### src/rtl/frame_pkg.sv
// Shared types and default constants for the UART-to-coprocessor frame sequencer.
package frame_pkg;

  localparam int DEF_FRAME_BYTES    = 18;
  localparam int DEF_DBITS          = 8;
  localparam int FRAME_W            = DEF_FRAME_BYTES * DEF_DBITS;
  localparam int DEF_TIMEOUT_CYCLES = 1_000_000;
  localparam int DEF_TX_GAP_CYCLES  = 4096;

  typedef enum logic [2:0] {
    IDLE,
    ISSUE,
    WAIT,
    SEND,
    GAP
  } state_e;

  // Counter width for a count that runs 0 .. n-1, never narrower than one bit.
  function automatic int cnt_width(input int n);
    return (n > 2) ? $clog2(n) : 1;
  endfunction

endpackage

### src/rtl/frame_sequencer_pulse_timer.sv
// Clearable up-counter whose terminal-count flag goes high when it holds LIMIT-1.
module pulse_timer #(
  parameter int WIDTH = 4,
  parameter int LIMIT = 16
) (
  input  logic clk,
  input  logic rst,
  input  logic clr_i,
  input  logic en_i,
  output logic tc_o
);

  localparam logic [WIDTH-1:0] TC_VALUE = WIDTH'(LIMIT - 1);

  logic [WIDTH-1:0] count_q;
  logic [WIDTH-1:0] count_d;

  always_comb begin
    count_d = count_q;
    if (clr_i) begin
      count_d = '0;
    end else if (en_i) begin
      count_d = count_q + WIDTH'(1);
    end
  end

  always_ff @(posedge clk or posedge rst) begin
    if (rst) begin
      count_q <= '0;
    end else begin
      count_q <= count_d;
    end
  end

  assign tc_o = (count_q == TC_VALUE);

endmodule

### src/rtl/frame_sequencer.sv
// Takes a completed UART RX frame to the coprocessor, waits for its result (or a
// timeout that echoes the input back), then triggers the UART TX path with it.
module frame_sequencer
  import frame_pkg::*;
#(
  parameter int FRAME_BYTES    = DEF_FRAME_BYTES,
  parameter int DBITS          = DEF_DBITS,
  parameter int TIMEOUT_CYCLES = DEF_TIMEOUT_CYCLES,
  parameter int TX_GAP_CYCLES  = DEF_TX_GAP_CYCLES
) (
  input  logic                         clk,
  input  logic                         rst,
  input  logic                         rx_full,
  input  logic [FRAME_BYTES*DBITS-1:0] rx_frame,
  output logic                         rx_ack,
  output logic [FRAME_BYTES*DBITS-1:0] cp_din,
  output logic                         cp_din_valid,
  input  logic [FRAME_BYTES*DBITS-1:0] cp_dout,
  input  logic                         cp_dout_valid,
  output logic [FRAME_BYTES*DBITS-1:0] tx_frame,
  output logic                         tx_trigger,
  output logic                         busy,
  output logic                         timeout_err,
  output logic [15:0]                  frame_count
);

  localparam int FW    = FRAME_BYTES * DBITS;
  localparam int TO_W  = cnt_width(TIMEOUT_CYCLES);
  localparam int GAP_W = cnt_width(TX_GAP_CYCLES);

  state_e          state_q, state_d;
  logic            rx_full_q;
  logic [FW-1:0]   cp_din_q, cp_din_d;
  logic [FW-1:0]   tx_frame_q, tx_frame_d;
  logic            err_q, err_d;
  logic [15:0]     count_q, count_d;

  logic            start;
  logic            to_clr, to_en, to_tc;
  logic            gap_clr, gap_en, gap_tc;

  assign start = rx_full && !rx_full_q;

  pulse_timer #(
    .WIDTH(TO_W),
    .LIMIT(TIMEOUT_CYCLES)
  ) u_timeout (
    .clk  (clk),
    .rst  (rst),
    .clr_i(to_clr),
    .en_i (to_en),
    .tc_o (to_tc)
  );

  pulse_timer #(
    .WIDTH(GAP_W),
    .LIMIT(TX_GAP_CYCLES)
  ) u_gap (
    .clk  (clk),
    .rst  (rst),
    .clr_i(gap_clr),
    .en_i (gap_en),
    .tc_o (gap_tc)
  );

  always_comb begin
    state_d    = state_q;
    cp_din_d   = cp_din_q;
    tx_frame_d = tx_frame_q;
    err_d      = err_q;
    count_d    = count_q;
    to_clr     = 1'b0;
    to_en      = 1'b0;
    gap_clr    = 1'b0;
    gap_en     = 1'b0;
    case (state_q)
      IDLE: begin
        if (start) begin
          cp_din_d = rx_frame;
          state_d  = ISSUE;
        end
      end
      ISSUE: begin
        to_clr  = 1'b1;
        state_d = WAIT;
      end
      WAIT: begin
        // A result arriving on the terminal-count cycle still wins over the timeout.
        if (cp_dout_valid) begin
          tx_frame_d = cp_dout;
          state_d    = SEND;
        end else if (to_tc) begin
          tx_frame_d = cp_din_q;
          err_d      = 1'b1;
          state_d    = SEND;
        end else begin
          to_en = 1'b1;
        end
      end
      SEND: begin
        count_d = count_q + 16'd1;
        gap_clr = 1'b1;
        state_d = GAP;
      end
      GAP: begin
        if (gap_tc) begin
          state_d = IDLE;
        end else begin
          gap_en = 1'b1;
        end
      end
      default: state_d = IDLE;
    endcase
  end

  always_ff @(posedge clk or posedge rst) begin
    if (rst) begin
      state_q    <= IDLE;
      // Treat rx_full as already high so a level still present after reset is not a new frame.
      rx_full_q  <= 1'b1;
      cp_din_q   <= '0;
      tx_frame_q <= '0;
      err_q      <= 1'b0;
      count_q    <= '0;
    end else begin
      state_q    <= state_d;
      rx_full_q  <= rx_full;
      cp_din_q   <= cp_din_d;
      tx_frame_q <= tx_frame_d;
      err_q      <= err_d;
      count_q    <= count_d;
    end
  end

  assign cp_din_valid = (state_q == ISSUE);
  assign rx_ack       = (state_q == ISSUE);
  assign tx_trigger   = (state_q == SEND);
  assign busy         = (state_q != IDLE);
  assign cp_din       = cp_din_q;
  assign tx_frame     = tx_frame_q;
  assign timeout_err  = err_q;
  assign frame_count  = count_q;

endmodule

### config.mk
export PLATFORM = asap7
export DESIGN_NAME = frame_sequencer
export DESIGN_NICKNAME = d
export VERILOG_FILES = /design/src/rtl/frame_pkg.sv /design/src/rtl/frame_sequencer_pulse_timer.sv /design/src/rtl/frame_sequencer.sv
export SDC_FILE = /design/constraint.sdc
export NUM_CORES = 1
export LEC_CHECK = 0
export ABC_CLOCK_PERIOD_IN_PS = 2660
export BUFFER_PORTS_ARGS = -buffer_cell BUFx3_ASAP7_75t_R
export CAP_MARGIN = 40
export CORE_MARGIN = 1
export CORE_UTILIZATION = 57
export CORNER = TC
export DETAILED_ROUTE_END_ITERATION = 8
export GPL_ROUTABILITY_DRIVEN = 0
export PLACE_DENSITY = 0.95
export SYNTH_ARGS = -nofsm -noshare
export SYNTH_HDL_FRONTEND = slang
export SYNTH_SLANG_ARGS = --single-unit
### constraint.sdc
# times in ps, capacitances in fF
create_clock -name clk -period 2660 [get_ports clk]
set_input_delay 399 -clock clk [delete_from_list [all_inputs] [get_ports clk]]
set_output_delay 399 -clock clk [all_outputs]
set_load 5 [all_outputs]
==> impl_metrics.yaml, run 1 <==
synthesis:
  ys_warn_count: 1
  syn_area_per_cell_um2: 0.1489
  ys_seq_area_frac: 0.5200
  netlist_area_um2: 248.6
  synth-seq-cells: 341
  synthCells: 1670
  synth_cell_type_count: 28
timing:
  hold_violations: 0
  holdWs_ps: 56.22
  tns_ps: 0
  tightest_slew_ps: 400.2
  rsz0062_at_grt: "false"
  max_slew_margin: -0.2505
  post-route-period-util: 0.3004
  timing.fmax_mhz: 1251
  setup_viol: 0
  timing.final.crit_period_ps: 799.2
  slew_violations: 49
  clock_skew_ps: 9.622
grt:
  grt_usage: 0.1497
  grt_pass1_wl_um: 10070
  grt_max_degree: 144
  grt_pass1_vias: 18209
  grt_overflow_total: 0
floorplan:
  design.portCount: 601
  start_util: 0.5737
  die_h_um: 22.88
  dieArea_um2: 523.7
  die_w_um: 22.88
  rows: 77
  core_um2: 433.3
pwr:
  max-vdd-ir-drop_mv: 1.495
  p_leak_nw: 241.3
  power.density_nw_per_um2: 2621
clock_tree:
  cts-root-buf: "BUFx4"
  cts_setup_buffers: 0
  numCtsBuffers: 41
  cts_tree: "done"
  clockBufferDepth: 3
  ctsResizeCount: 0
  hold_buffers: 0
  insertion_delay_ps: 103
  clock-sinks: 341
  cts.clk_slew.worst_paths_ps: 16
  cts_max_level: 2
min_path:
  hp-class: "reg2reg"
route:
  m4_length_um: 1128
  drtAntennaViolNets: 0
  num_vias: 19657
  drtIter0Drc: 568
  route.detailed.drc: 0
  post_drt_wl_per_cell_um: 2.458
  drt-pass1-iter-count: 6
  wl_um: 6756
  wl_m3_um: 3264
  vias_per_cell: 7.151
  wl_m2_um: 1861
critical_path:
  critPathMaxFanout: 19
  end_kind: "primary output"
  slowest_stage: "DFFASRHQNx1"
  cpPeakStageDelay_ps: 97
  path_common_cell: "INVx1"
  required_ps: 2261
  cp_cell_sequence: "INVx1 -> OR3x1 -> INVx1 -> BUFx3"
  cp_top_family: "buffers and inverters"
  crit_arrival_ps: 400
  criticalPathCategory: "reg2out"
  crit_buf_inv: 3
  cp-start-kind: "register"
run:
  max_cap_viol_count: 0
place:
  dpl_cell_area_um2: 314.0
  hpwl_um: 5031
  port_buffers: 600
  place_inst: 2675
finish:
  final_common_cell: "BUFx3"
  seq_area_um2: 129.3
  mostFrequentLayoutCells: "BUFx3 (604), DFFASRHQNx1 (341), TIEHIx1 (341)"
  n_antenna_cell: 0
  nFillCells: 1642
  area_delta_synth_final_pct: 31.18
  final_nets: 2859
  fin_area_um2: 326.1
  final_cells: 2749
  multi_input_area_um2: 94.92
  drive_gt1_frac: 0.3973
status:
  status: "complete, but fails checks"
  violations: "max-slew violations"
[cell families after synthesis]
family | synth area share
AO/OA/AOI/OAI | 0.2173
buffers and inverters | 0.09806
AND/OR/NAND/NOR | 0.1496
flip-flops | 0.5200
XOR/XNOR | 0.01490
other | 0.0001759
[power by group]
| group | switching, mW | total [mW] | internal [mW] |
|---|---|---|---|
| Combinational | 0.244 | 0.421 | 0.176 |
| Sequential | 0.0643 | 0.304 | 0.240 |
| Clock | 0.0554 | 0.130 | 0.0745 |
| Total | 0.364 | 0.855 | 0.491 |
[path summary, 6_finish.rpt]
path / from / endpoint / slack [ps] / cells past startpoint
min in group asynchronous: rst / cp_din[142] / 340 / 2
max in group asynchronous: rst / rx_full_q / 2070 / 4
min reg2reg: timeout_err / timeout_err / 56 / 1
max reg2reg: u_timeout.count_q[2] / tx_frame[23] / 2072 / 9
max: state_q[1] / cp_din_valid / 1861 / 4
min: timeout_err / timeout_err / 56 / 1
[flip-flops by register name, indices dropped and copies added (netlist names)]
name and cells:
u_timeout.count_q 20, rx_full_q 1, state_q 3, u_gap.count_q 12
tx_frame 144, frame_count 16, cp_din 144, timeout_err 1
[synth_stat cells (all sizes together)]
library cell	number	area [µm²]
DFFASRHQN	341	129.3
INV	325	14.22
NAND2	296	25.89
OA21	290	29.60
OAI22	143	20.85
BUF	106	10.16
OR3	25	2.187
AND3	22	1.925
OR4	20	2.041
XNOR2	18	2.901
AND2	15	1.312
OAI21	15	1.750
OR5	11	1.283
NOR2	8	0.6998
OR2	8	0.6998
AND4	5	0.5103
XOR2	5	0.8019
AOI21	4	0.4666
NOR3	4	0.6415
AO21	3	0.2624
AO31	3	0.6998
AOI211	1	0.1750
OA31	1	0.2187
TIEHI	1	0.04374
[worst reg2reg max path: stages, from the launching register on]
cell and delay [ps]:
DFFASRHQNx1 85, OR4x1 54, NOR2x1 15, AND4x1 58, OA21x2 89, BUFx3 61, BUFx24 49, BUFx3 74
BUFx24 61, OAI22x1 34
[final cells by class]
| type | count | share of cell area |
|---|---|---|
| repair buffers | 620 | 0.1761 |
| inverters | 325 | 0.04372 |
| flip-flops and latches | 341 | 0.3964 |
| multi-input cells | 897 | 0.2910 |
| tie cells | 341 | 0.04573 |
| well taps | 154 | 0.01377 |
| clock buffers | 66 | 0.03183 |
| clock inverters | 5 | 0.001475 |
[stage by stage]
stage	power (mW)	util	worst slack, ps
2_1_floorplan	0.5862	-	968.1
3_3_place_gp	0.7126	0.7197	1758
3_5_place_dp	0.7227	0.7245	1811
4_1_cts	0.8512	0.7495	1860
5_1_grt	0.8760	0.7526	1841
6_report	0.8549	0.7526	1861
[routing by layer]
metal  share of wire  GRT usage  vias to the layer above
M7                 0          0                        -
M6                 0          0                        2
M5             0.074    0.06423                        2
M4              0.17    0.07341                      443
M3              0.48     0.2986                     2064
M2              0.28     0.3060                    10349
M1                 -          -                     6797
No activity file was read; power rests on OpenSTA's default activity.
==> run 2: changes to the inputs <==
--- a/config.mk
+++ b/config.mk
@@ -5,15 +5,15 @@
 export SDC_FILE = /design/constraint.sdc
 export NUM_CORES = 1
 export LEC_CHECK = 0
-export ABC_CLOCK_PERIOD_IN_PS = 2660
+export ABC_CLOCK_PERIOD_IN_PS = 680
 export BUFFER_PORTS_ARGS = -buffer_cell BUFx3_ASAP7_75t_R
 export CAP_MARGIN = 40
 export CORE_MARGIN = 1
-export CORE_UTILIZATION = 57
+export CORE_UTILIZATION = 48
 export CORNER = TC
 export DETAILED_ROUTE_END_ITERATION = 8
 export GPL_ROUTABILITY_DRIVEN = 0
-export PLACE_DENSITY = 0.95
+export PLACE_DENSITY = 0.9
 export SYNTH_ARGS = -nofsm -noshare
 export SYNTH_HDL_FRONTEND = slang
 export SYNTH_SLANG_ARGS = --single-unit
==> constraint.sdc (replaced) <==
# times in ps, capacitances in fF
create_clock -name clk -period 680 [get_ports clk]
set_input_delay 102 -clock clk [delete_from_list [all_inputs] [get_ports clk]]
set_output_delay 102 -clock clk [all_outputs]
set_load 5 [all_outputs]
==> run 2 against run 1 <==
The run still ends with max-slew violations unresolved. Combinational power grew to 3.8 times the previous value. Worst hold slack lost 41 ps. Die area grew 17%.
==> impl_metrics.yaml, run 2 (synthesis results as in run 1) <==
floorplan:
  start_util: 0.4891
  core_um2: 508.3
  rows: 83
  dieArea_um2: 612.9
  die_h_um: 24.76
  die_w_um: 24.76
  design.portCount: 601
route:
  wl_um: 6579
  num_vias: 19261
  drt-pass1-iter-count: 4
  drtAntennaViolNets: 0
  post_drt_wl_per_cell_um: 2.418
  vias_per_cell: 7.079
  route.detailed.drc: 0
  drtIter0Drc: 446
grt:
  grt_max_degree: 143
  grt_pass1_vias: 17822
  grt_pass1_wl_um: 9888
  grt_usage: 0.1252
  grt_overflow_total: 0
pwr:
  clkPwrFrac: 0.130
  p_seq_frac: 0.368
  power.density_nw_per_um2: 10070
  combPwrFrac: 0.502
  intPower_mw: 1.826
  max-vdd-ir-drop_mv: 5.542
  power_switching_mw: 1.404
  p_leak_nw: 231.8
  switching_share: 0.4345
timing:
  rsz0062_at_grt: "false"
  slew_violations: 95
  setup_viol: 0
  timing.final.crit_period_ps: 506.6
  tightest_slew_ps: 376.9
  hold_violations: 0
  clock_skew_ps: 11.08
  setup_slack_ps: 173.4
  timing.fmax_mhz: 1974
  max_slew_margin: -0.1779
  tns_ps: 0
  post-route-period-util: 0.7451
finish:
  drive_gt1_frac: 0.3879
  mostFrequentLayoutCells: "BUFx3 (607), DFFASRHQNx1 (341), TIEHIx1 (341)"
  nFillCells: 2228
  final_nets: 2835
  area_delta_synth_final_pct: 29.06
  final_common_cell: "BUFx3"
  n_antenna_cell: 0
clock_tree:
  clock-sinks: 341
  ctsResizeCount: 0
  cts-root-buf: "BUFx8"
  cts_tree: "done"
  numCtsBuffers: 19
  cts_setup_buffers: 0
  clockBufferDepth: 3
  hold_buffers: 0
  cts.clk_slew.worst_paths_ps: 16
  cts_max_level: 1
  insertion_delay_ps: 91
critical_path:
  startpoint: "u_timeout.count_q[2]"
  timing.rr.start: "u_timeout.count_q[2]"
  critPathMaxFanout: 101
  r2r_setup_slack_ps: 173
  required_ps: 740
  rr_worst_depth: 6
  crit_end: "tx_frame[19]"
  criticalPathCategory: "reg2reg"
  cp-start-kind: "register"
  reg2reg_to: "tx_frame[19]"
  end_kind: "register"
  crit_arrival_ps: 567
run:
  max_cap_viol_count: 0
place:
  port_buffers: 600
  place_ws_ps: 241.3
  hpwl_um: 5047
status:
  status: "complete, but fails checks"
  violations: "max-slew violations"
min_path:
  hp-class: "in2reg"
[run 2: cell types whose count changed in the layout (fill, tap and decap cells not counted), sizes merged]
cell,before,now
BUF,686,644
INV,330,331
CKINVDC,0,1
[run 2: area by class of cell]
class / count / area (µm²) / share of cell area
Sequential cell: 341 / 129.3 / 0.4029
Multi-Input combinational cell: 897 / 94.92 / 0.2958
Timing Repair Buffer: 618 / 54.91 / 0.1711
Tie cell: 341 / 14.92 / 0.04649
Inverter: 325 / 14.36 / 0.04476
Clock buffer: 26 / 6.809 / 0.02122
Tap cell: 166 / 4.841 / 0.01509
Clock inverter: 7 / 0.8311 / 0.002590
[run 2: worst min-delay path by stage]
stage | start | endpoint | slack [ps] | cells after the start
2_1_floorplan | timeout_err | timeout_err | 54 | 1
3_3_place_gp | timeout_err | timeout_err | 56 | 1
3_5_place_dp | timeout_err | timeout_err | 56 | 1
4_1_cts | rx_full | rx_full_q | 9 | 1
5_1_grt | rx_full | rx_full_q | 10 | 1
6_report | rx_full | rx_full_q | 15 | 1
[run 2: power by group through the flow]
| stage | combinational, mW | clock [mW] | sequential [mW] |
|---|---|---|---|
| 2_1_floorplan | 1.14 | 0 | 1.15 |
| 3_3_place_gp | 1.60 | 0 | 1.19 |
| 3_5_place_dp | 1.62 | 0 | 1.20 |
| 4_1_cts | 1.62 | 0.423 | 1.19 |
| 5_1_grt | 1.67 | 0.440 | 1.20 |
| 6_report | 1.62 | 0.419 | 1.19 |
[run 2: through the flow]
step | power, mW | instances | utilization | instance area [µm²] | hold WS [ps]
after CTS | 3.231 | 2721 | 0.6313 | 320.8 | 9.303
after global placement | 2.792 | 2688 | 0.6162 | 313.2 | 55.92
final | 3.230 | 2721 | 0.6313 | 320.8 | 15.33
after floorplan | 2.285 | 2010 | - | 263.5 | 53.82
after detailed placement | 2.817 | 2688 | 0.6162 | 313.2 | 56.37
after global routing | 3.318 | 2721 | 0.6313 | 320.8 | 9.756
[run 2: layer usage]
layer / track usage / part of all wire / routed length (µm)
M6: 0 / 0 / 0
M2: 0.2709 / 0.30 / 1961
M7: 0.001460 / 0.0014 / 9
M5: 0.04354 / 0.064 / 420
M4: 0.05519 / 0.17 / 1106
M3: 0.2483 / 0.47 / 3081
[run 2: critical path: stages, from the launching register on]
cell	delay, ps
DFFASRHQNx1	82
OR4x1	53
OR2x2	44
OR5x1	56
BUFx6f	33
OA21x2	75
OAI22x1	16
==> run 3: changes to the inputs <==
--- a/config.mk
+++ b/config.mk
@@ -5,15 +5,16 @@
 export SDC_FILE = /design/constraint.sdc
 export NUM_CORES = 1
 export LEC_CHECK = 0
-export ABC_CLOCK_PERIOD_IN_PS = 680
+export ABC_AREA = 1
+export ABC_CLOCK_PERIOD_IN_PS = 506
 export BUFFER_PORTS_ARGS = -buffer_cell BUFx3_ASAP7_75t_R
 export CAP_MARGIN = 40
 export CORE_MARGIN = 1
-export CORE_UTILIZATION = 48
+export CORE_UTILIZATION = 54
 export CORNER = TC
 export DETAILED_ROUTE_END_ITERATION = 8
 export GPL_ROUTABILITY_DRIVEN = 0
-export PLACE_DENSITY = 0.9
+export PLACE_DENSITY = 0.94
 export SYNTH_ARGS = -nofsm -noshare
 export SYNTH_HDL_FRONTEND = slang
 export SYNTH_SLANG_ARGS = --single-unit
==> constraint.sdc (replaced) <==
# times in ps, capacitances in fF
create_clock -name clk -period 506 [get_ports clk]
set_input_delay 75.9 -clock clk [delete_from_list [all_inputs] [get_ports clk]]
set_output_delay 75.9 -clock clk [all_outputs]
set_load 5 [all_outputs]
==> run 3 against run 2 <==
Clock power is 49% higher. Register-to-register slack worse by 75 ps. The run ends with negative hold slack unresolved. Die area decreased by 2.8%. Global-route usage grew 2.1 points. Setup slack lost 75 ps. Largest power group unchanged. Worst hold slack got worse by 16 ps. Clock skew fell by 1.2 ps.
==> impl_metrics.yaml, run 3 <==
critical_path:
  cp_top_family: "simple AND/OR/NAND/NOR gates"
  end_kind: "register"
  crit_arrival_ps: 488
  criticalPathCategory: "reg2reg"
  crit_buf_inv: 3
  critPathMaxFanout: 43
  required_ps: 587
  slowest_stage: "DFFASRHQNx1"
  timing.rr.start: "u_timeout.count_q[7]"
  startpoint: "u_timeout.count_q[7]"
  cp-start-kind: "register"
  cp_cell_sequence: "AND2x2 -> NAND2x1 -> INVx1 -> NAND2x1 -> OAI21x1 -> BUFx6f -> BUFx24 -> NAND3x1 -> OAI21x1"
  cpPeakStageDelay_ps: 83
status:
  status: "complete, but fails checks"
  violations: "negative hold slack"
clock_tree:
  ctsResizeCount: 0
  clockBufferDepth: 3
  hold_buffers: 64
  insertion_delay_ps: 91
  cts-root-buf: "BUFx8"
  clock-sinks: 341
  cts.clk_slew.worst_paths_ps: 22
  numCtsBuffers: 20
  cts_max_level: 1
  cts_tree: "done"
  cts_setup_buffers: 0
synthesis:
  synth_top_cell_by_area: "DFFASRHQNx1"
  netlist_area_um2: 271.2
  ys.flop_type: "DFFASRHQNx1"
  ys_warn_count: 1
  synth_cell_type_count: 28
  synth-seq-cells: 341
  synthArstFlopShare: 1.000
  synth_top_area_share: 0.4767
  synth.area.top_cells: "DFFASRHQNx1 (48%), NOR2x1 (11%), AO21x1 (10%), NAND3x1 (9.2%), OAI21x1 (7.0%)"
  syn_area_per_cell_um2: 0.1412
  synthMostInstantiatedCell: "NOR2x1"
  ys_seq_area_frac: 0.4767
  synthCells: 1921
  synth_commonest_cells: "NOR2x1 (350), INVx1 (348), DFFASRHQNx1 (341)"
timing:
  max_slew_margin: 0.1578
  rsz0062_at_grt: "false"
  clock_skew_ps: 9.887
  post-route-period-util: 0.8056
  setup_viol: 0
  holdWs_ps: -0.6043
  slew_violations: 0
  tns_ps: 0
  timing.fmax_mhz: 2453
  tightest_slew_ps: 269.5
  hold_violations: 1
  timing.final.crit_period_ps: 407.7
finish:
  mostFrequentLayoutCells: "BUFx3 (616), NOR2x1 (350), INVx1 (347)"
  area_delta_synth_final_pct: 30.65
  final_common_cell: "BUFx3"
  drive_gt1_frac: 0.2840
  final_nets: 3201
  n_antenna_cell: 0
  multi_input_area_um2: 116.0
  nFillCells: 1976
  seq_area_um2: 129.3
grt:
  grt_max_degree: 123
  grt_usage: 0.1466
  grt_pass1_vias: 20096
  grt_pass1_wl_um: 11070
  grt_overflow_total: 0
floorplan:
  rows: 82
  design.portCount: 601
  start_util: 0.5478
  core_um2: 495.0
  dieArea_um2: 595.8
  die_h_um: 24.41
  die_w_um: 24.41
route:
  vias_per_cell: 7.011
  m4_length_um: 1021
  wl_m2_um: 2111
  post_drt_wl_per_cell_um: 2.455
  drtIter0Drc: 432
  route.detailed.drc: 0
  wl_m3_um: 3814
  drt-pass1-iter-count: 6
  routed.top_layer: "M6"
  wl_um: 7578
  drtAntennaViolNets: 0
  num_vias: 21643
pwr:
  power.density_nw_per_um2: 13230
  p_leak_nw: 248.0
  max-vdd-ir-drop_mv: 7.841
run:
  max_cap_viol_count: 0
min_path:
  hp-class: "in2reg"
  hp-start: "rx_frame[109]"
place:
  port_buffers: 600
  hpwl_um: 5642
==> run 3: cell types whose count changed in the layout (fill, tap and decap cells not counted), moves of 21 or more <==
| cell | delta |
|---|---|
| NOR2x1 | +342 |
| AO21x1 | +307 |
| OA21x2 | -286 |
| NAND2x1 | -263 |
| NAND3x1 | +156 |
| OAI21x1 | +147 |
| OAI22x1 | -142 |
| BUFx2 | +113 |
| OR3x1 | -25 |
| INVx1 | +23 |
| AOI21x1 | +21 |
==> run 3: per-stage QoR <==
step             util  worst slack (ps)  cell area, µm²  cells  total power [mW]
2_1_floorplan       -             102.2           286.1   2261             3.268
3_3_place_gp   0.6801             125.3           336.6   2935             3.972
3_5_place_dp   0.6810             123.3           337.1   2936             4.030
4_1_cts        0.7075             124.8           350.2   3036             4.655
5_1_grt        0.7157             94.63           354.3   3087             4.800
6_report       0.7157             98.35           354.3   3087             4.686
==> run 3: final cells by class <==
type / instances / area share
flip-flops and latches: 341 / 0.3649
inverters: 349 / 0.04354
repair buffers: 747 / 0.1846
well taps: 164 / 0.01350
clock inverters: 8 / 0.002305
tie cells: 341 / 0.04210
clock buffers: 28 / 0.02157
multi-input cells: 1109 / 0.3275
==> run 3: worst paths after layout <==
| path | cells past startpoint | to | slack, ps |
|---|---|---|---|
| setup / recovery | 9 | tx_frame[63] | 98 |
| hold reg to reg | 1 | tx_frame[142] | 56 |
| min in group asynchronous | 3 | cp_din[86] | 16 |
| hold / removal | 2 | cp_din[109] | -0.6 |
| max in group asynchronous | 4 | tx_frame[44] | 311 |
| setup reg to reg | 9 | tx_frame[63] | 98 |
==> run 3: power breakdown <==
part / internal [mW] / switching (mW)
combinational: 0.988 / 1.47
sequential: 1.23 / 0.373
clock: 0.326 / 0.297
total: 2.54 / 2.14
==> run 3: layer usage <==
layer  global-route usage  vias up
M1                      -     7630
M2                 0.2948    11474
M3                 0.3101     1999
M4                0.05246      535
M5                0.06391        5
M6                      0        0
M7                      0        -
==> run 3: cell families (layout without fill, tap and decap cells) <==
family          after synthesis  in the layout  share of synthesized area
xor+xnor                     18             18                    0.01065
buf+inv                     470           1132                    0.09528
compound gates              502            502                     0.1825
flops                       341            341                     0.4767
other cells                   1            341                  0.0001613
simple gates                589            589                     0.2347
